Note: the PDK is modified. The flow below ran on IHP SG13G2 with a modified .lib file, in which the cells' delays, pin capacitances and power were randomly rescaled. The results are therefore not those of the original IHP SG13G2. The other PDK files (.lef, .gds, wire RC) are unchanged.

File: config.mk
export PLATFORM = ihp-sg13g2
export DESIGN_NAME = regs_wb_arbiter
export DESIGN_NICKNAME = d
export VERILOG_FILES = /design/src/rtl/regs_pkg.sv /design/src/rtl/rr_arbiter.sv /design/src/rtl/regs_wb_arbiter.sv
export SDC_FILE = /design/constraint.sdc
export NUM_CORES = 1
export LEC_CHECK = 0
export BUFFER_PORTS_ARGS = -buffer_cell sg13g2_buf_4
export CORE_MARGIN = 25
export CORE_UTILIZATION = 48
export CTS_CLUSTER_DIAMETER = 40
export CTS_CLUSTER_SIZE = 4
export DETAILED_ROUTE_END_ITERATION = 8
export LIB_FILES = /design/modified/sg13g2_stdcell_typ_1p20V_25C.lib
export MAX_ROUTING_LAYER = Metal4
export PLACE_DENSITY_LB_ADDON = 0.2
export SLEW_MARGIN = 15
export SYNTH_ARGS = -nofsm -noshare
export SYNTH_HDL_FRONTEND = slang
export SYNTH_SLANG_ARGS = --single-unit
File: constraint.sdc
create_clock -name clock -period 1.7 [get_ports clock]
set_clock_uncertainty 0.2 [all_clocks]
set_input_delay 0.17 -clock clock [delete_from_list [all_inputs] [get_ports clock]]
set_output_delay 0.17 -clock clock [all_outputs]
set_load 0.005 [all_outputs]
File: src/rtl/regs_pkg.sv
// ---------------------------------------------------------------------------
// regs_pkg
//   Shared constants for the 16 x 64 register file and every block that talks
//   to its write port (writeback arbiter, issue scoreboard, register file).
//   No ports; this file only holds localparams.
// ---------------------------------------------------------------------------
package regs_pkg;

  // Register file geometry
  localparam int REG_ADDR_W = 4;
  localparam int REG_DATA_W = 64;
  localparam int REG_NUM    = 16;

  // Architecturally special registers
  localparam int REG_ZERO   = 0;   // hard-wired zero, writes are dropped
  localparam int REG_LR     = 14;  // link register (target of the link writer)
  localparam int REG_SP     = 15;  // stack pointer

endpackage : regs_pkg

File: src/rtl/rr_arbiter.sv
// ---------------------------------------------------------------------------
// rr_arbiter
//   Combinational round-robin arbiter. The search starts at the requester just
//   after ptr (wrapping modulo N) and the first asserted req wins.
//
//   Ports
//     req         in   N    request vector
//     ptr         in   PW   index of the last winner (lowest priority now)
//     enable      in   1    when 0 no grant is issued
//     grant       out  N    one-hot grant, zero when disabled or idle
//     grant_idx   out  PW   binary index of the winner (valid with grant_valid)
//     grant_valid out  1    a grant is being issued this cycle
// ---------------------------------------------------------------------------
module rr_arbiter #(
  parameter  int N  = 3,
  localparam int PW = (N > 1) ? $clog2(N) : 1
) (
  input  logic [N-1:0]  req,
  input  logic [PW-1:0] ptr,
  input  logic          enable,
  output logic [N-1:0]  grant,
  output logic [PW-1:0] grant_idx,
  output logic          grant_valid
);

  // N expressed in the candidate width so the wrap compare has matching widths.
  localparam logic [PW:0] N_W = (PW+1)'(N);

  logic [PW:0] cand;
  logic        found;

  // Walk the requesters in priority order ptr+1, ptr+2, ... ptr+N. Since
  // ptr < N and k <= N the sum stays below 2N, so one subtraction wraps it.
  always_comb begin
    found     = 1'b0;
    grant_idx = '0;
    cand      = '0;
    for (int k = 1; k <= N; k++) begin
      cand = {1'b0, ptr} + (PW+1)'(k);
      if (cand >= N_W) begin
        cand = cand - N_W;
      end
      if (!found && req[cand[PW-1:0]]) begin
        found     = 1'b1;
        grant_idx = cand[PW-1:0];
      end
    end
  end

  assign grant_valid = found & enable;
  assign grant       = grant_valid ? (N'(1) << grant_idx) : '0;

endmodule : rr_arbiter

File: src/rtl/regs_wb_arbiter.sv
// ---------------------------------------------------------------------------
// regs_wb_arbiter
//   Shares the single register-file write port between NUM_REQ writeback
//   producers with round-robin arbitration behind a one-entry output register,
//   and keeps a per-register busy scoreboard for RAW hazard detection on the
//   three read ports. Writes commit under the same clock_enable/mmu_ready rule
//   as the register file itself.
//
//   Ports
//     clock         in   1                single clock, posedge
//     reset_in      in   1                sync active-high, honoured only when clock_enable=1
//     clock_enable  in   1                global advance, no state change when 0
//     mmu_ready     in   1                register-file write commits only when 1
//     req_valid     in   NUM_REQ          write pending per requester
//     req_addr      in   NUM_REQ*ADDR_W   packed destination addresses
//     req_data      in   NUM_REQ*DATA_W   packed write data
//     req_ready     out  NUM_REQ          one-hot accept (combinational)
//     regD_addr     out  ADDR_W           registered write address
//     regD_data     out  DATA_W           registered write data
//     reg_write_en  out  1                registered write valid
//     rsv_valid     in   1                issue reserves rsv_addr
//     rsv_addr      in   ADDR_W           register being reserved
//     chk_addr      in   3*ADDR_W         packed read addresses to hazard-check
//     chk_busy      out  3                busy bit of each checked register
//     sb_error      out  1                sticky scoreboard protocol error
// ---------------------------------------------------------------------------
module regs_wb_arbiter
  import regs_pkg::*;
#(
  parameter int NUM_REQ = 3,
  parameter int DATA_W  = REG_DATA_W,
  parameter int ADDR_W  = REG_ADDR_W
) (
  input  logic                      clock,
  input  logic                      reset_in,
  input  logic                      clock_enable,
  input  logic                      mmu_ready,
  input  logic [NUM_REQ-1:0]        req_valid,
  input  logic [NUM_REQ*ADDR_W-1:0] req_addr,
  input  logic [NUM_REQ*DATA_W-1:0] req_data,
  output logic [NUM_REQ-1:0]        req_ready,
  output logic [ADDR_W-1:0]         regD_addr,
  output logic [DATA_W-1:0]         regD_data,
  output logic                      reg_write_en,
  input  logic                      rsv_valid,
  input  logic [ADDR_W-1:0]         rsv_addr,
  input  logic [3*ADDR_W-1:0]       chk_addr,
  output logic [2:0]                chk_busy,
  output logic                      sb_error
);

  localparam int PW   = (NUM_REQ > 1) ? $clog2(NUM_REQ) : 1;
  localparam int NREG = 1 << ADDR_W;

  localparam logic [ADDR_W-1:0] ZERO_ADDR = ADDR_W'(REG_ZERO);
  localparam logic [PW-1:0]     PTR_RESET = PW'(NUM_REQ - 1);

  logic [PW-1:0]      rr_ptr;
  logic [PW-1:0]      grant_idx;
  logic               grant_valid;
  logic [NUM_REQ-1:0] grant;
  logic               load_en;
  logic               commit;
  logic [ADDR_W-1:0]  win_addr;
  logic [DATA_W-1:0]  win_data;
  logic [NREG-1:0]    busy;
  logic [NREG-1:0]    busy_next;
  logic               rsv_set;
  logic               rsv_err;
  logic               commit_err;

  // A commit happens exactly when the register file writes. The output
  // register may be reloaded when it is empty or being drained this edge;
  // a reset edge never loads, so a request presented then is not consumed.
  assign commit  = clock_enable & reg_write_en & mmu_ready;
  assign load_en = clock_enable & ~reset_in & (~reg_write_en | mmu_ready);

  rr_arbiter #(
    .N (NUM_REQ)
  ) u_rr_arbiter (
    .req         (req_valid),
    .ptr         (rr_ptr),
    .enable      (load_en),
    .grant       (grant),
    .grant_idx   (grant_idx),
    .grant_valid (grant_valid)
  );

  assign req_ready = grant;

  // Select the winner's address/data slice.
  always_comb begin
    win_addr = '0;
    win_data = '0;
    for (int i = 0; i < NUM_REQ; i++) begin
      if (grant_idx == PW'(i)) begin
        win_addr = req_addr[i*ADDR_W +: ADDR_W];
        win_data = req_data[i*DATA_W +: DATA_W];
      end
    end
  end

  // Output register and round-robin pointer. A write aimed at r0 is consumed
  // (and moves the pointer) but never raises reg_write_en, so it neither
  // commits nor touches the scoreboard.
  always_ff @(posedge clock) begin
    if (clock_enable) begin
      if (reset_in) begin
        reg_write_en <= 1'b0;
        regD_addr    <= '0;
        regD_data    <= '0;
        rr_ptr       <= PTR_RESET;
      end else if (grant_valid) begin
        reg_write_en <= (win_addr != ZERO_ADDR);
        regD_addr    <= win_addr;
        regD_data    <= win_data;
        rr_ptr       <= grant_idx;
      end else if (commit) begin
        reg_write_en <= 1'b0;
      end
    end
  end

  assign rsv_set = clock_enable & rsv_valid & (rsv_addr != ZERO_ADDR);

  // Scoreboard next state. A reserve and a commit to the same register in one
  // edge means a new producer replaces the one finishing, so the set wins and
  // it is not a double reservation. Bit 0 is forced clear so r0 never looks busy.
  always_comb begin
    busy_next  = busy;
    rsv_err    = 1'b0;
    commit_err = 1'b0;
    if (commit) begin
      commit_err          = ~busy[regD_addr];
      busy_next[regD_addr] = 1'b0;
    end
    if (rsv_set) begin
      rsv_err             = busy[rsv_addr] & ~(commit && (regD_addr == rsv_addr));
      busy_next[rsv_addr] = 1'b1;
    end
    busy_next[0] = 1'b0;
  end

  // Scoreboard state and the sticky error flag, cleared only by reset.
  always_ff @(posedge clock) begin
    if (clock_enable) begin
      if (reset_in) begin
        busy     <= '0;
        sb_error <= 1'b0;
      end else begin
        busy <= busy_next;
        if (rsv_err || commit_err) begin
          sb_error <= 1'b1;
        end
      end
    end
  end

  // Hazard lookups read the registered busy bits only; a commit in this
  // cycle is not bypassed.
  always_comb begin
    chk_busy = '0;
    for (int j = 0; j < 3; j++) begin
      chk_busy[j] = busy[chk_addr[j*ADDR_W +: ADDR_W]];
    end
  end

endmodule : regs_wb_arbiter

File: ihp-sg13g2_excerpts/config.mk
# Some lines of ihp-sg13g2/config.mk
# The design's config.mk overrides what is set with ?=.
export DONT_USE_CELLS += \
sg13g2_lgcp_1 \
sg13g2_sighold \
sg13g2_slgcp_1 \
sg13g2_dfrbp_2
export IO_PLACER_V ?= Metal2
export IO_PLACER_H ?= Metal3
export CORE_MARGIN ?= 17.5
export PLACE_DENSITY ?= 0.65
export MIN_ROUTING_LAYER    ?= Metal2
export MAX_ROUTING_LAYER    ?= Metal5
File: ihp-sg13g2_excerpts/tech.lef
# Some lines of ihp-sg13g2/lef/sg13g2_tech.lef
LAYER Metal1
  TYPE ROUTING ;
  DIRECTION HORIZONTAL ;
  PITCH 0.42 ;
  WIDTH 0.16 ;
END Metal1
LAYER Metal2
  TYPE ROUTING ;
  DIRECTION VERTICAL ;
  PITCH 0.48 ;
  WIDTH 0.20 ;
END Metal2
LAYER Metal3
  TYPE ROUTING ;
  DIRECTION HORIZONTAL ;
  PITCH 0.42 ;
  WIDTH 0.20 ;
END Metal3
LAYER Metal4
  TYPE ROUTING ;
  DIRECTION VERTICAL ;
  PITCH 0.48 ;
  WIDTH 0.20 ;
END Metal4
LAYER Metal5
  TYPE ROUTING ;
  DIRECTION HORIZONTAL ;
  PITCH 0.42 ;
  WIDTH 0.20 ;
END Metal5
# Some lines of ihp-sg13g2/lef/sg13g2_stdcell.lef
SITE CoreSite
  CLASS CORE ;
  SIZE 0.48 BY 3.78 ;
END CoreSite
File: ihp-sg13g2_excerpts/setRC.tcl
# Some lines of ihp-sg13g2/setRC.tcl
# Resistance in kohm and capacitance in pF, per um of wire. Final timing uses extracted values instead.
set_layer_rc -layer Metal2 -resistance 2.53519E-03 -capacitance 1.69121E-04
set_layer_rc -layer Metal3 -resistance 1.54329E-03 -capacitance 1.82832E-04
set_layer_rc -layer Metal4 -resistance 6.31424E-04 -capacitance 1.66454E-04
set_layer_rc -layer Metal5 -resistance 6.84051E-04 -capacitance 8.57431E-05
set_wire_rc -signal -resistance 2.07259E-03 -capacitance 1.73072E-04
set_wire_rc -clock -resistance 2.48603E-03 -capacitance 1.44812E-04
File: ihp-sg13g2_excerpts/modified/cells.lib
/* modified .lib (not the original values) */
/* An excerpt, not the whole library; the values are the modified ones that the flow read. It holds,
   for a selection of cell families, the type with the most total area after synthesis of the first
   run. Some cells of the worst setup path after synthesis of the first run are included. Delay
   tables are given for some arcs of that path, cut to the rows and columns near its slews and
   loads. Where several tables fit an arc's edges, the slowest sets its delay; tables that set no
   delay on this path are left out. The other tables are samples, cut to their first index points.
   Other cells, attributes and tables are omitted. */
/* /design/modified/sg13g2_stdcell_typ_1p20V_25C.lib (modified) */
library (sg13g2_stdcell_typ_1p20V_25C) {
  delay_model : table_lookup;
  capacitive_load_unit (1,pf);
  leakage_power_unit : "1pW";
  time_unit : "1ns";
  voltage_unit : "1V";
  input_threshold_pct_fall : 50;
  input_threshold_pct_rise : 50;
  nom_voltage : 1.2;
  output_threshold_pct_fall : 50;
  output_threshold_pct_rise : 50;
  slew_lower_threshold_pct_fall : 20;
  slew_lower_threshold_pct_rise : 20;
  slew_upper_threshold_pct_fall : 80;
  slew_upper_threshold_pct_rise : 80;
  power_lut_template (POWER_7x7ds1) {
    variable_1 : input_transition_time;
    variable_2 : total_output_net_capacitance;
  }
  lu_table_template (TIMING_DELAY_7x7ds1) {
    variable_1 : input_net_transition;
    variable_2 : total_output_net_capacitance;
  }
  power_lut_template (passive_POWER_7x1ds1) {
    variable_1 : input_transition_time;
  }
  cell (sg13g2_a221oi_1) {
    area : 14.5152;
    cell_leakage_power : 209.948;
    pin (Y) {
      direction : "output";
      function : "!((A1*A2)+(B1*B2)+C1)";
      max_capacitance : 0.3;
      timing () {
        related_pin : "A2";
        timing_sense : negative_unate;
        timing_type : combinational;
        when : "(A1 * B1 * !B2 * !C1)";
        cell_rise (TIMING_DELAY_7x7ds1) {
          index_1 ("0.0186, 0.0966, 0.174");
          index_2 ("0.001, 0.0234, 0.039");
          values ( \
            "0.116249, 0.311913, 0.446399", \
            "0.14591, 0.342807, 0.477495", \
            "0.166061, 0.365758, 0.50066" \
          );
        }
      }
      internal_power () {
        related_pin : "C1";
        rise_power (POWER_7x7ds1) {
          index_1 ("0.0186, 0.0966, 0.174");
          index_2 ("0.001, 0.0234, 0.039");
          values ( \
            "0.00402171, 0.00435891, 0.00436003", \
            "0.00386709, 0.00410101, 0.00413834", \
            "0.00401234, 0.00410636, 0.00407412" \
          );
        }
      }
    }
    pin (A1) {
      direction : "input";
      capacitance : 0.00314454;
    }
    pin (A2) {
      direction : "input";
      capacitance : 0.00318262;
    }
    pin (B1) {
      direction : "input";
      capacitance : 0.0031;
    }
    pin (B2) {
      direction : "input";
      capacitance : 0.00320183;
    }
    pin (C1) {
      direction : "input";
      capacitance : 0.00302725;
    }
  }
  cell (sg13g2_and3_1) {
    area : 12.7008;
    cell_leakage_power : 131.996;
    pin (X) {
      direction : "output";
      function : "(A*B*C)";
      max_capacitance : 0.3;
    }
    pin (A) {
      direction : "input";
      capacitance : 0.00291608;
    }
    pin (B) {
      direction : "input";
      capacitance : 0.00289157;
    }
    pin (C) {
      direction : "input";
      capacitance : 0.00290085;
    }
  }
  cell (sg13g2_and4_1) {
    area : 14.5152;
    pin (X) {
      direction : "output";
      function : "(A*B*C*D)";
      max_capacitance : 0.3;
      timing () {
        related_pin : "D";
        timing_sense : positive_unate;
        timing_type : combinational;
        cell_rise (TIMING_DELAY_7x7ds1) {
          index_1 ("0.0966, 0.174, 0.3294");
          index_2 ("0.001, 0.0234, 0.039");
          values ( \
            "0.160914, 0.240814, 0.284398", \
            "0.180621, 0.261525, 0.305099", \
            "0.210919, 0.294425, 0.338764" \
          );
        }
      }
    }
    pin (A) {
      direction : "input";
      capacitance : 0.00272524;
    }
    pin (B) {
      direction : "input";
      capacitance : 0.00287016;
    }
    pin (C) {
      direction : "input";
      capacitance : 0.00286487;
    }
    pin (D) {
      direction : "input";
      capacitance : 0.00287402;
    }
  }
  cell (sg13g2_buf_1) {
    area : 7.2576;
    cell_leakage_power : 113.627;
    pin (X) {
      direction : "output";
      function : "A";
      max_capacitance : 0.3;
    }
    pin (A) {
      direction : "input";
      capacitance : 0.00224076;
    }
  }
  cell (sg13g2_buf_4) {
    area : 14.5152;
    pin (X) {
      direction : "output";
      function : "A";
      max_capacitance : 1.2;
      timing () {
        related_pin : "A";
        timing_sense : positive_unate;
        timing_type : combinational;
        cell_fall (TIMING_DELAY_7x7ds1) {
          index_1 ("0.0186, 0.0966");
          index_2 ("0.001, 0.0936");
          values ( \
            "0.0480823, 0.0975174", \
            "0.0768807, 0.127092" \
          );
        }
      }
    }
    pin (A) {
      direction : "input";
      capacitance : 0.00366513;
    }
  }
  cell (sg13g2_dfrbpq_1) {
    area : 48.9888;
    cell_leakage_power : 464.57;
    pin (Q) {
      direction : "output";
      function : "IQ";
      max_capacitance : 0.3;
      timing () {
        related_pin : "CLK";
        timing_sense : non_unate;
        timing_type : rising_edge;
        cell_rise (TIMING_DELAY_7x7ds1) {
          index_1 ("0.0186, 0.0966");
          index_2 ("0.001, 0.0234");
          values ( \
            "0.143807, 0.203832", \
            "0.178372, 0.238926" \
          );
        }
      }
    }
    pin (CLK) {
      direction : "input";
      capacitance : 0.00315744;
      internal_power () {
        rise_power (passive_POWER_7x1ds1) {
          index_1 ("0.0186, 0.0966, 0.174");
          values ( \
            "0.0171225, 0.0165238, 0.0165647" \
          );
        }
      }
    }
    pin (D) {
      direction : "input";
      capacitance : 0.00161837;
    }
    pin (RESET_B) {
      direction : "input";
      capacitance : 0.00579879;
    }
    ff (IQ,IQN) {
      clear : "RESET_B'";
      clocked_on : "CLK";
      next_state : "D";
    }
  }
  cell (sg13g2_inv_1) {
    area : 5.4432;
    cell_leakage_power : 60.4831;
    pin (Y) {
      direction : "output";
      function : "!(A)";
      max_capacitance : 0.3;
      timing () {
        related_pin : "A";
        timing_sense : negative_unate;
        timing_type : combinational;
        cell_rise (TIMING_DELAY_7x7ds1) {
          index_1 ("0.0186, 0.0966, 0.174");
          index_2 ("0.001, 0.0234, 0.039");
          values ( \
            "0.0172743, 0.0713134, 0.107635", \
            "0.0334601, 0.106998, 0.144767", \
            "0.0415458, 0.135265, 0.177439" \
          );
        }
      }
    }
    pin (A) {
      direction : "input";
      capacitance : 0.00344094;
    }
  }
  cell (sg13g2_mux4_1) {
    area : 38.1024;
    cell_leakage_power : 423.127;
    pin (X) {
      direction : "output";
      function : "(A0*(!S0*!S1))+(A1*(S0*!S1))+(A2*(!S0*S1))+(A3*(S0*S1))";
      max_capacitance : 0.3;
      timing () {
        related_pin : "A0";
        timing_sense : positive_unate;
        timing_type : combinational;
        cell_rise (TIMING_DELAY_7x7ds1) {
          index_1 ("0.0186, 0.0966");
          index_2 ("0.001, 0.0234");
          values ( \
            "0.134743, 0.212832", \
            "0.167037, 0.245258" \
          );
        }
      }
    }
    pin (A0) {
      direction : "input";
      capacitance : 0.00319976;
    }
    pin (A1) {
      direction : "input";
      capacitance : 0.0031737;
    }
    pin (A2) {
      direction : "input";
      capacitance : 0.00319821;
    }
    pin (A3) {
      direction : "input";
      capacitance : 0.00326923;
    }
    pin (S0) {
      direction : "input";
      capacitance : 0.0094861;
    }
    pin (S1) {
      direction : "input";
      capacitance : 0.00577076;
    }
  }
  cell (sg13g2_nand3_1) {
    area : 9.072;
    cell_leakage_power : 109.853;
    pin (Y) {
      direction : "output";
      function : "!(A*B*C)";
      max_capacitance : 0.3;
      timing () {
        related_pin : "A";
        timing_sense : negative_unate;
        timing_type : combinational;
        cell_rise (TIMING_DELAY_7x7ds1) {
          index_1 ("0.0186, 0.0966, 0.174");
          index_2 ("0.001, 0.0234, 0.039");
          values ( \
            "0.02485, 0.0867056, 0.128647", \
            "0.0478154, 0.128397, 0.171687", \
            "0.0592112, 0.161527, 0.209806" \
          );
        }
      }
    }
    pin (A) {
      direction : "input";
      capacitance : 0.00308135;
    }
    pin (B) {
      direction : "input";
      capacitance : 0.00322015;
    }
    pin (C) {
      direction : "input";
      capacitance : 0.00318771;
    }
  }
  cell (sg13g2_nor2b_1) {
    area : 9.072;
    cell_leakage_power : 91.1806;
    pin (Y) {
      direction : "output";
      function : "!(A+!B_N)";
      max_capacitance : 0.3;
    }
    pin (A) {
      direction : "input";
      capacitance : 0.0026896;
    }
    pin (B_N) {
      direction : "input";
      capacitance : 0.00208466;
    }
  }
  cell (sg13g2_nor2b_2) {
    area : 12.7008;
    pin (Y) {
      direction : "output";
      function : "!(A+!B_N)";
      max_capacitance : 0.6;
      timing () {
        related_pin : "B_N";
        timing_sense : positive_unate;
        timing_type : combinational;
        cell_rise (TIMING_DELAY_7x7ds1) {
          index_1 ("0.0186, 0.0966");
          index_2 ("0.001, 0.0468");
          values ( \
            "0.0549901, 0.149787", \
            "0.0816088, 0.176489" \
          );
        }
      }
    }
    pin (A) {
      direction : "input";
      capacitance : 0.00521792;
    }
    pin (B_N) {
      direction : "input";
      capacitance : 0.00246603;
    }
  }
  cell (sg13g2_o21ai_1) {
    area : 9.072;
    cell_leakage_power : 115.242;
    pin (Y) {
      direction : "output";
      function : "!((A1+A2)*B1)";
      max_capacitance : 0.3;
      timing () {
        related_pin : "A2";
        timing_sense : negative_unate;
        timing_type : combinational;
        cell_fall (TIMING_DELAY_7x7ds1) {
          index_1 ("0.0186, 0.0966");
          index_2 ("0.001, 0.0234, 0.039");
          values ( \
            "0.0326376, 0.110949, 0.164224", \
            "0.0519294, 0.140055, 0.194018" \
          );
        }
      }
      internal_power () {
        related_pin : "B1";
        rise_power (POWER_7x7ds1) {
          index_1 ("0.0186, 0.0966");
          index_2 ("0.001, 0.0234");
          values ( \
            "0.00274456, 0.00357685", \
            "0.00249601, 0.00319434" \
          );
        }
      }
    }
    pin (A1) {
      direction : "input";
      capacitance : 0.00438302;
    }
    pin (A2) {
      direction : "input";
      capacitance : 0.00434278;
    }
    pin (B1) {
      direction : "input";
      capacitance : 0.00417252;
    }
  }
  cell (sg13g2_or3_1) {
    area : 12.7008;
    cell_leakage_power : 132.896;
    pin (X) {
      direction : "output";
      function : "(A+B+C)";
      max_capacitance : 0.3;
      timing () {
        related_pin : "A";
        timing_sense : positive_unate;
        timing_type : combinational;
        cell_rise (TIMING_DELAY_7x7ds1) {
          index_1 ("0.0186, 0.0966, 0.174");
          index_2 ("0.001, 0.0234");
          values ( \
            "0.0387338, 0.0793182", \
            "0.0632652, 0.104086", \
            "0.0799434, 0.12142" \
          );
        }
      }
    }
    pin (A) {
      direction : "input";
      capacitance : 0.00236075;
    }
    pin (B) {
      direction : "input";
      capacitance : 0.00230014;
    }
    pin (C) {
      direction : "input";
      capacitance : 0.0021868;
    }
  }
  cell (sg13g2_tiehi) {
    area : 7.2576;
    cell_leakage_power : 80.7119;
    pin (L_HI) {
      direction : "output";
      function : "1";
    }
  }
  cell (sg13g2_xnor2_1) {
    area : 14.5152;
    cell_leakage_power : 260.988;
    pin (Y) {
      direction : "output";
      function : "!(A^B)";
      max_capacitance : 0.3;
      timing () {
        related_pin : "A";
        timing_sense : non_unate;
        timing_type : combinational;
        cell_rise (TIMING_DELAY_7x7ds1) {
          index_1 ("0.0186, 0.0966");
          index_2 ("0.001, 0.0234");
          values ( \
            "0.0293739, 0.100664", \
            "0.0442464, 0.118035" \
          );
        }
      }
    }
    pin (A) {
      direction : "input";
      capacitance : 0.00635262;
    }
    pin (B) {
      direction : "input";
      capacitance : 0.00574979;
    }
  }
}
Results with the modified .lib:
# Cells and area after synthesis of the first run, for the excerpt's cell types

Instances and area:

| library cell                  | number | area of all instances (um2) |
|---|---|---|
| dfrbpq_1                      | 87     | 4,262.0 |
| a221oi_1                      | 71     | 1,030.6 |
| o21ai_1                       | 92     | 834.6 |
| nand3_1                       | 91     | 825.6 |
| mux4_1                        | 18     | 685.8 |
| nor2b_1                       | 72     | 653.2 |
| buf_1                         | 46     | 333.8 |
| buf_4                         | 5      | 72.6 |
| and3_1                        | 5      | 63.5 |
| inv_1                         | 8      | 43.5 |
| or3_1                         | 3      | 38.1 |
| xnor2_1                       | 2      | 29.0 |
| nor2b_2                       | 2      | 25.4 |
| and4_1                        | 1      | 14.5 |
| tiehi                         | 1      | 7.3 |
| types not in the excerpt (12) | 97     | 903.5 |
| total                         | 601    | 9,823.1 |

# Worst setup path after synthesis of the first run, arc by arc

OpenSTA, ideal clock, no wires.

Path type: reg2reg
Launch clock arrival: 0.0000 ns

Arc by arc:

| library cell | arc      | edge in and out | input slew (ns) | fanout | output load (pF) | arc delay (ns) |
|---|---|---|---|---|---|---|
| dfrbpq_1     | CLK to Q | rise to rise    | 0.0000          | 5      | 0.0164           | 0.1767 |
| nor2b_2      | B_N to Y | rise to rise    | 0.0702          | 2      | 0.0065           | 0.0839 |
| a22oi_1      | B1 to Y  | rise to fall    | 0.0324          | 1      | 0.0029           | 0.0507 |
| and2_1       | B to X   | fall to fall    | 0.0454          | 1      | 0.0035           | 0.0770 |
| buf_4        | A to X   | fall to fall    | 0.0224          | 6      | 0.0182           | 0.0587 |
| a221oi_1     | A2 to Y  | fall to rise    | 0.0224          | 2      | 0.0075           | 0.1747 |
| and4_1       | D to X   | rise to rise    | 0.1590          | 1      | 0.0046           | 0.1897 |
| o21ai_1      | A2 to Y  | rise to fall    | 0.0454          | 1      | 0.0016           | 0.0416 |

Arrival: 0.8529 ns
Required time: 1.3883 ns
Setup slack: 0.5353 ns

Results with the modified .lib:
==> results.sh, run 1 <==
export IMPL_hold_path_class="primary input to flop"
export IMPL_grt_usage_pct=19.79
export IMPL_power_w=0.01003
export IMPL_cts_root_buffer="buf_8"
export IMPL_required_ns=1.60
export IMPL_max_cap_viol_count=0
export IMPL_hold_depth=3
export IMPL_clkSinkCount=87
export IMPL_fill_cells=519
export IMPL_clkLatencyLatePin_ns=0.22
export IMPL_drt_total_wl_um=42690
export IMPL_cpPeakStageDelay_ns=0.35
export IMPL_setup_slack_ns=-0.005012
export IMPL_violations="max-fanout violations, negative setup slack"
export IMPL_cts_buffers=17
export IMPL_slowest_stage="dlygate4sd3_1"
export IMPL_gp_congestion=0.8028
export IMPL_max_clock_path_buffers=2
export IMPL_die_area_sq_um=37270
export IMPL_drv_slew=0
export IMPL_num_nets_final=1367
export IMPL_syn2layout_area_growth_pct=80.57
export IMPL_status="finished, violations left"
export IMPL_dp_hpwl_um=27840
export IMPL_drv_fanout=1
export IMPL_syn_area_sq_um=9823
export IMPL_cts_tree="built"
export IMPL_start_util_pct=49.27
export IMPL_ys_types=27
export IMPL_r2r_worst_path_cells=9
export IMPL_layout_drive_gt1_share_pct=29.58
export IMPL_ant_nets=0
export IMPL_final_cell_mix="304 x buf_4, 133 x dlygate4sd3_1, 92 x o21ai_1"
export IMPL_antennaDiodeCount=0
export IMPL_critical_path_cell_chain="nor2b_2 -> a22oi_1 -> and2_2 -> buf_1 -> buf_2 -> buf_2 -> a221oi_1 -> dlygate4sd3_1 -> o21ai_1"
export IMPL_cp_max_fo=7
export IMPL_cts_htree_levels=4
export IMPL_detail_route_iter0_violations=954
export IMPL_worstMarginPinSlew_ns=0.3165
export IMPL_vias=7551
export IMPL_critPathLaunchType="flop"
export IMPL_grt_pass1_wl_um=58080
export IMPL_die_w_um=193.1
export IMPL_synthCells=601
export IMPL_grt_max_degree=17
export IMPL_core_rowCount=37
export IMPL_ir_drop_mv=11.95
export IMPL_timing_final_crit_share_pct=100.3
export IMPL_gr_total_overflow=0
export IMPL_ys_seq_area_share_pct=43.39
export IMPL_final_util_pct=88.96
export IMPL_antenna_found_initial=0
export IMPL_portBuffers=303
export IMPL_clock_fmax_mhz=586.5
export IMPL_avgViaCountPerCell=6.589
export IMPL_critPathKind="flop to flop"
export IMPL_crit_top_cell="buf_2"
export IMPL_synth_seq_cells=87
export IMPL_fin_crit_ns=1.705
export IMPL_slew_headroom_pct=87.38
export IMPL_powerDensity_nw_per_um2=565.6
export IMPL_taps=0
export IMPL_final_common_cell="buf_4"
export IMPL_syn_avg_cell_area_sq_um=16.34
export IMPL_final_setup_viol_count=1
export IMPL_leakagePower_nw=398.6
export IMPL_clk_pin_slew_worst_paths_ns=0.02
export IMPL_drc=0
export IMPL_cp_arrival_ns=1.60
export IMPL_io_pins=304
export IMPL_post_drt_wl_per_cell_um=37.25
export IMPL_dr_pass1_iters=4
export IMPL_end_kind="flop"
export IMPL_hold_violations=0
export IMPL_die_y_um=193.1
export IMPL_ys_warn_count=1
export IMPL_core_sq_um=19940
export IMPL_grt_pass1_vias=7188
routing by layer:
layer / global-route usage, % / wire length (um) / vias up
Metal1: - / - / 3323
Metal2: 37.33 / 21240 / 3663
Metal3: 19.91 / 17110 / 565
Metal4: 2.110 / 4343 / 0
Metal5: - / 0 / -
stage by stage:
stage / setup WS (ns) / TNS [ns] / cell area, sq um / cells / hold WS, ns
global placement: 0.2778 / 0 / 14730 / 984 / 0.05952
CTS: 0.006699 / 0 / 17580 / 1136 / 0.0005626
detailed placement: 0.1893 / 0 / 14730 / 984 / 0.06135
finish: -0.005012 / -0.005012 / 17740 / 1146 / 0.02022
global route: -0.05995 / -0.1010 / 17740 / 1146 / 0.01672
floorplan: 0.5353 / 0 / 10450 / 687 / 0.05434
timing repair:
item                                    CTS  global route
endpoints found under the setup margin    0            15
resized for setup                         0            10
endpoints found under the hold margin    68             4
setup buffers                             0             3
hold buffers                            126             7
worst max-delay path: cells and delay by family (launching register included):
family / cells / cell delay (ns)
AO/OA/AOI/OAI: 3 / 0.37
flip-flops: 1 / 0.18
buffers and inverters: 4 / 0.65
AND/OR/NAND/NOR: 2 / 0.19
where the power goes:
part           switching [W]  internal, W  total (W)
logic               0.000792      0.00150    0.00229
clock network       0.000707      0.00201    0.00272
registers           0.000149      0.00488    0.00502
cells in the mapped netlist:
| library cell | n | area, sq um |
|---|---|---|
| a21oi_1 | 2 | 18.14 |
| a221oi_1 | 71 | 1031 |
| a22oi_1 | 1 | 10.85 |
| and2_1 | 2 | 18.14 |
| and3_1 | 5 | 63.50 |
| and4_1 | 1 | 14.52 |
| buf_1 | 46 | 333.8 |
| buf_2 | 30 | 272.2 |
| buf_4 | 5 | 72.58 |
| dfrbpq_1 | 87 | 4262 |
| inv_1 | 8 | 43.55 |
| mux2_1 | 7 | 127.0 |
| mux4_1 | 18 | 685.8 |
| nand2_1 | 28 | 203.2 |
| nand2b_1 | 4 | 36.29 |
| nand3_1 | 91 | 825.6 |
| nand4_1 | 6 | 65.32 |
| nor2_1 | 7 | 50.80 |
| nor2b_1 | 72 | 653.2 |
| nor2b_2 | 2 | 25.40 |
| nor3_1 | 7 | 63.50 |
| o21ai_1 | 92 | 834.6 |
| or2_1 | 1 | 9.072 |
| or3_1 | 3 | 38.10 |
| tiehi | 1 | 7.258 |
| xnor2_1 | 2 | 29.03 |
| xor2_1 | 2 | 29.03 |
final timing paths:
path	from	end	slack [ns]
worst max-delay path	rr_ptr[0]	regD_data[21]	-0.005
worst min-delay path	req_addr[9]	regD_addr[1]	0.02
worst max register to register	rr_ptr[0]	regD_data[21]	-0.005
worst min register to register	regD_data[62]	regD_data[62]	0.07
cells by family after synthesis:
| logic type | share of synthesized area [%] |
|---|---|
| multiplexers | 8.275 |
| buffers and inverters | 7.351 |
| XOR/XNOR | 0.5911 |
| other | 0.07388 |
| AO/OA/AOI/OAI | 19.28 |
| AND/OR/NAND/NOR | 21.04 |
| flip-flops | 43.39 |
state kept, by name, summed over array words and instances (netlist names):
| register | count |
|---|---|
| reg_write_en | 1 |
| regD_addr | 4 |
| rr_ptr | 2 |
| busy | 15 |
| sb_error | 1 |
| regD_data | 64 |
cell type report:
type / instances / area, sq um / area share, %
clock buffers: 17 / 749.3 / 4.225
tie cells: 87 / 631.4 / 3.560
flip-flops and latches: 87 / 4266 / 24.05
inverters: 8 / 43.55 / 0.2455
clock inverters: 9 / 48.99 / 0.2762
repair buffers: 514 / 7165 / 40.39
multi-input cells: 424 / 4834 / 27.25
(Power assumes the default switching activity.)
==> run 2, diff against run 1 <==
CELL_PAD_IN_SITES_DETAIL_PLACEMENT = 1   (was default)
CELL_PAD_IN_SITES_GLOBAL_PLACEMENT = 2   (was default)
CORE_UTILIZATION = 29   (was 48)
Results with the modified .lib:
==> run 2 against run 1 <==
  * The flow finishes with violations (max-fanout violations)
  * First-iteration DRC count is 47% lower
  * Critical path depth stayed put
  * Wire length is 4.8% lower
==> results.sh, run 2 (synthesis results as in run 1) <==
export IMPL_dp_cells=1000
export IMPL_slew_headroom_pct=87.57
export IMPL_crit_top_cell="buf_4"
export IMPL_use_metal4_pct=0.8047
export IMPL_wl_metal4_um=1629
export IMPL_seqCellArea_sq_um=4266
export IMPL_cts_root_buffer="buf_8"
export IMPL_fin_crit_ns=1.626
export IMPL_timing_final_crit_share_pct=95.64
export IMPL_critPathKind="flop to flop"
export IMPL_clkSinkCount=87
export IMPL_gr_total_overflow=0
export IMPL_critical_path_cell_chain="nor2b_2 -> a221oi_1 -> buf_4 -> buf_4 -> buf_4 -> nor2b_1 -> a221oi_1 -> o21ai_1 -> dlygate4sd3_1"
export IMPL_hold_ws_ns=0.01339
export IMPL_dr_pass1_iters=5
export IMPL_avgViaCountPerCell=5.752
export IMPL_grt_usage_pct=13.57
export IMPL_cp_max_fo=8
export IMPL_reg_top3="regD_data: 64 flops, busy: 15 flops, regD_addr: 4 flops"
export IMPL_critPathLaunchType="flop"
export IMPL_cpPeakStageDelay_ns=0.32
export IMPL_status="finished, violations left"
export IMPL_pre_cts_ws_ns=0.2244
export IMPL_end_kind="flop"
export IMPL_path_buf_inv=4
export IMPL_drc=0
export IMPL_wl_metal2_um=20610
export IMPL_max_clock_path_buffers=2
export IMPL_final_cell_mix="307 x buf_4, 134 x dlygate4sd3_1, 92 x o21ai_1"
export IMPL_fill_cells=2216
export IMPL_num_nets_final=1384
export IMPL_top_usage_layer="Metal2"
export IMPL_grt_max_degree=17
export IMPL_die_y_um=234.0
export IMPL_antennaDiodeCount=0
export IMPL_regMostFlops="regD_data"
export IMPL_syn2layout_area_growth_pct=82.36
export IMPL_metal3_usage_pct=15.51
export IMPL_cp_arrival_ns=1.54
export IMPL_clk_pin_slew_worst_paths_ns=0.02
export IMPL_dp_hpwl_um=31960
export IMPL_multi_input_area_sq_um=4834
export IMPL_required_ns=1.61
export IMPL_taps=0
export IMPL_clock_fmax_mhz=615.1
export IMPL_final_common_cell="buf_4"
export IMPL_start_util_pct=29.53
export IMPL_io_pins=304
export IMPL_cts_tree="built"
export IMPL_final_setup_viol_count=0
export IMPL_hold_path_class="primary input to flop"
export IMPL_powerDensity_nw_per_um2=558.5
export IMPL_clkLatencyLatePin_ns=0.22
export IMPL_ir_drop_mv=7.649
export IMPL_portBuffers=303
export IMPL_ant_nets=0
export IMPL_leakagePower_nw=1307
export IMPL_die_area_sq_um=54780
export IMPL_cts_buffers=17
export IMPL_cts_htree_levels=4
export IMPL_wl_metal3_um=18390
export IMPL_drv_slew=0
export IMPL_worstMarginPinSlew_ns=0.3117
export IMPL_slowest_stage="dlygate4sd3_1"
export IMPL_critical_path_top_delay_family="buffers and inverters"
export IMPL_max_cap_viol_count=0
export IMPL_gp_congestion=0.8096
export IMPL_grt_pass1_vias=7313
export IMPL_drv_fanout=1
export IMPL_layout_drive_gt1_share_pct=29.75
export IMPL_drt_total_wl_um=40620
export IMPL_hold_violations=0
export IMPL_grt_pass1_wl_um=59290
export IMPL_globalRoutemetal2Util_pct=23.85
export IMPL_fin_cells=1163
export IMPL_largest_reg_flops=64
export IMPL_setup_slack_ns=0.07419
export IMPL_die_w_um=234.0
export IMPL_core_sq_um=33270
export IMPL_detail_route_iter0_violations=503
export IMPL_violations="max-fanout violations"
export IMPL_vias=6689
export IMPL_antenna_found_initial=0
export IMPL_post_drt_wl_per_cell_um=34.93
export IMPL_core_rowCount=48
==> run 2: cell count changes in the layout (fill, tap and decap cells not counted), sizes merged <==
cell	before	now
buf	398	414
dlygate4sd3	133	134
==> run 2: final timing paths <==
check,from,to,slack [ns],cells after the start
hold reg to reg,regD_data[25],regD_data[25],0.06,2
hold / removal,req_data[161],regD_data[33],0.01,3
setup reg to reg,rr_ptr[0],regD_data[16],0.07,9
setup / recovery,rr_ptr[0],regD_data[16],0.07,9
==> run 2: timing repair <==
item / 4_1_cts / 5_1_grt
resized for setup: 0 / 21
endpoints found under the setup margin: 0 / 44
setup buffers: 0 / 3
hold endpoints to repair: 75 / 1
hold buffers: 133 / 1
==> run 2: metrics by stage <==
stage / cell area (sq um) / utilization [%] / TNS [ns] / power, W
final: 17910 / 53.84 / 0 / 0.01001
after floorplan: 10450 / - / 0 / 0.005719
after detailed placement: 14850 / 44.64 / 0 / 0.006802
after global placement: 14850 / 44.64 / 0 / 0.006763
after CTS: 17820 / 53.57 / 0 / 0.009999
after global routing: 17910 / 53.84 / -0.1105 / 0.01032
==> run 2: routing by layer <==
metal   up-vias  part of all wire (%)
Metal3      167                    45
Metal1     3364                     -
Metal2     3158                    51
Metal5        -                     0
Metal4        0                   4.0
==> run 2: worst reg2reg max path, delay by kind of cell, from the launching register on <==
family	cells	stage delay (ns)
flip-flops	1	0.18
AND/OR/NAND/NOR	2	0.10
buffers and inverters	4	0.64
AO/OA/AOI/OAI	3	0.40
==> run 2: area by class of cell <==
| cell class | count | share of cell area (%) |
|---|---|---|
| Timing Repair Buffer | 531 | 40.98 |
| Tie cell | 87 | 3.525 |
| Clock buffer | 17 | 4.183 |
| Multi-Input combinational cell | 424 | 26.98 |
| Inverter | 8 | 0.2431 |
| Clock inverter | 9 | 0.2735 |
| Sequential cell | 87 | 23.81 |
==> run 2: power by group <==
group | switching (W) | internal, W | total, W
registers | 0.000132 | 0.00487 | 0.00501
logic | 0.000739 | 0.00153 | 0.00227
clock network | 0.000710 | 0.00202 | 0.00273
==> run 3, diff against run 2 <==
PLACE_DENSITY_LB_ADDON = 0.1   (was 0.2)
Results with the modified .lib:
==> run 3 against run 2 <==
  * The flow still finishes with violations (max-fanout violations)
  * Worst setup slack gained 0.030 ns
  * Cell count shrank 1.6%
  * Non-clock buffer count shrank 19
  * Sequential share of layout area grew 0.33 points
  * Flip-flop and latch count is the same
  * Critical path type unchanged
  * Largest power group unchanged
==> results.sh, run 3 (synthesis results as in run 1) <==
export IMPL_status="finished, violations left"
export IMPL_violations="max-fanout violations"
export IMPL_clkSinkCount=87
export IMPL_regMostFlops="regD_data"
export IMPL_fin_cells=1144
export IMPL_critPathKind="flop to flop"
export IMPL_cts_tree="built"
export IMPL_slew_headroom_pct=88.91
export IMPL_clkLatencyLatePin_ns=0.22
export IMPL_num_nets_final=1365
export IMPL_io_pins=304
export IMPL_drv_slew=0
export IMPL_avgViaCountPerCell=5.610
export IMPL_antenna_found_initial=0
export IMPL_antennaDiodeCount=0
export IMPL_dr_pass1_iters=4
export IMPL_timing_rr_start="rr_ptr[0]"
export IMPL_leakagePower_nw=1344
export IMPL_powerDensity_nw_per_um2=565.7
export IMPL_core_sq_um=33270
export IMPL_clk_pin_slew_worst_paths_ns=0.02
export IMPL_fill_cells=2182
export IMPL_start_util_pct=29.53
export IMPL_critical_path_top_delay_family="buffers and inverters"
export IMPL_portBuffers=303
export IMPL_critical_path_cell_chain="nor2b_2 -> a221oi_1 -> buf_2 -> buf_1 -> buf_1 -> nor2b_1 -> a221oi_1 -> dlygate4sd3_1 -> o21ai_1"
export IMPL_largest_reg_flops=64
export IMPL_drv_fanout=1
export IMPL_grt_max_degree=17
export IMPL_final_setup_viol_count=0
export IMPL_die_area_sq_um=54780
export IMPL_hold_violations=0
export IMPL_dp_cells=995
export IMPL_cp_arrival_ns=1.50
export IMPL_slowest_stage="dlygate4sd3_1"
export IMPL_end_kind="flop"
export IMPL_ir_drop_mv=13.88
export IMPL_cp_max_fo=8
export IMPL_die_y_um=234.0
export IMPL_worstMarginPinSlew_ns=0.2780
export IMPL_core_rowCount=48
export IMPL_clock_fmax_mhz=626.7
export IMPL_detail_route_iter0_violations=370
export IMPL_cts_buffers=17
export IMPL_grt_pass1_vias=7153
export IMPL_final_cell_mix="305 x buf_4, 120 x dlygate4sd3_1, 92 x o21ai_1"
export IMPL_rsz0062_at_grt="false"
export IMPL_grt_pass1_wl_um=57150
export IMPL_fin_crit_ns=1.596
export IMPL_cp_num_cells=9
export IMPL_gp_congestion=0.8021
export IMPL_setup_slack_ns=0.1044
export IMPL_cts_htree_levels=4
export IMPL_gr_total_overflow=0
export IMPL_syn2layout_area_growth_pct=79.72
export IMPL_timing_final_crit_share_pct=93.86
export IMPL_seqCellArea_sq_um=4262
export IMPL_grt_usage_pct=12.97
export IMPL_path_buf_inv=4
export IMPL_endpoint="regD_data[61]"
export IMPL_setup_tns_final_ns=0
export IMPL_cts_root_buffer="buf_8"
export IMPL_taps=0
export IMPL_ant_nets=0
export IMPL_layout_drive_gt1_share_pct=30.33
export IMPL_reg_top3="regD_data: 64 flops, busy: 15 flops, regD_addr: 4 flops"
export IMPL_r2r_setup_slack_ns=0.10
export IMPL_dp_hpwl_um=32230
export IMPL_drt_total_wl_um=38960
export IMPL_die_w_um=234.0
export IMPL_pre_cts_ws_ns=0.2518
export IMPL_max_cap_viol_count=0
export IMPL_regToRegEndpoint="regD_data[61]"
export IMPL_multi_input_area_sq_um=4832
export IMPL_max_clock_path_buffers=2
export IMPL_vias=6418
export IMPL_r2r_worst_path_cells=9
export IMPL_hold_path_class="primary input to flop"
export IMPL_cpPeakStageDelay_ns=0.33
export IMPL_critPathLaunchType="flop"
export IMPL_drc=0
export IMPL_startpoint="rr_ptr[0]"
export IMPL_required_ns=1.61
export IMPL_post_drt_wl_per_cell_um=34.06
export IMPL_final_common_cell="buf_4"
## run 3: worst min-delay path: stages
cell and delay, ns:
buf_4 0.05, a221oi_1 0.08, o21ai_1 0.07
## run 3: through the flow
stage / hold slack (ns) / power [W] / instance area, sq um / util (%)
floorplan: 0.05434 / 0.005719 / 10450 / -
global placement: 0.05812 / 0.006785 / 14860 / 44.67
detailed placement: 0.06173 / 0.006824 / 14860 / 44.67
CTS: 0.001293 / 0.01004 / 17620 / 52.96
global route: 0.005543 / 0.01030 / 17650 / 53.07
finish: 0.003876 / 0.009987 / 17650 / 53.07
## run 3: where the power goes
group / internal [W] / total (W) / switching [W]
clock network: 0.00201 / 0.00273 / 0.000709
registers: 0.00487 / 0.00501 / 0.000140
logic: 0.00155 / 0.00225 / 0.000703
## run 3: worst min path at each step
stage | startpoint | end | cells past startpoint
floorplan | regD_data[0] | regD_data[0] | 2
detailed placement | regD_data[45] | regD_data[45] | 2
global placement | regD_data[24] | regD_data[24] | 2
global route | req_data[77] | regD_data[13] | 3
finish | req_data[156] | regD_data[28] | 3
CTS | req_data[136] | regD_data[8] | 3
## run 3: repair_timing
item	in CTS	in global routing
hold buffers	120	0
setup endpoints to repair	0	33
resized for setup	0	9
endpoints found under the hold margin	73	0
setup buffers	0	3
## run 3: routing by layer
metal / GRT usage, % / share of wire, % / wire (um) / vias up
Metal2: 22.61 / 52 / 20170 / 3012
Metal5: - / 0 / 0 / -
Metal3: 15.25 / 46 / 18040 / 82
Metal1: - / - / - / 3324
Metal4: 0.4302 / 1.9 / 748 / 0
## run 3: layout make-up
cell class / count / share of cell area (%)
multi-input combinational: 424 / 27.37
clock inverter: 9 / 0.2775
clock buffer: 17 / 4.245
sequential: 87 / 24.14
timing repair buffer: 512 / 40.14
inverter: 8 / 0.2467
tie: 87 / 3.577
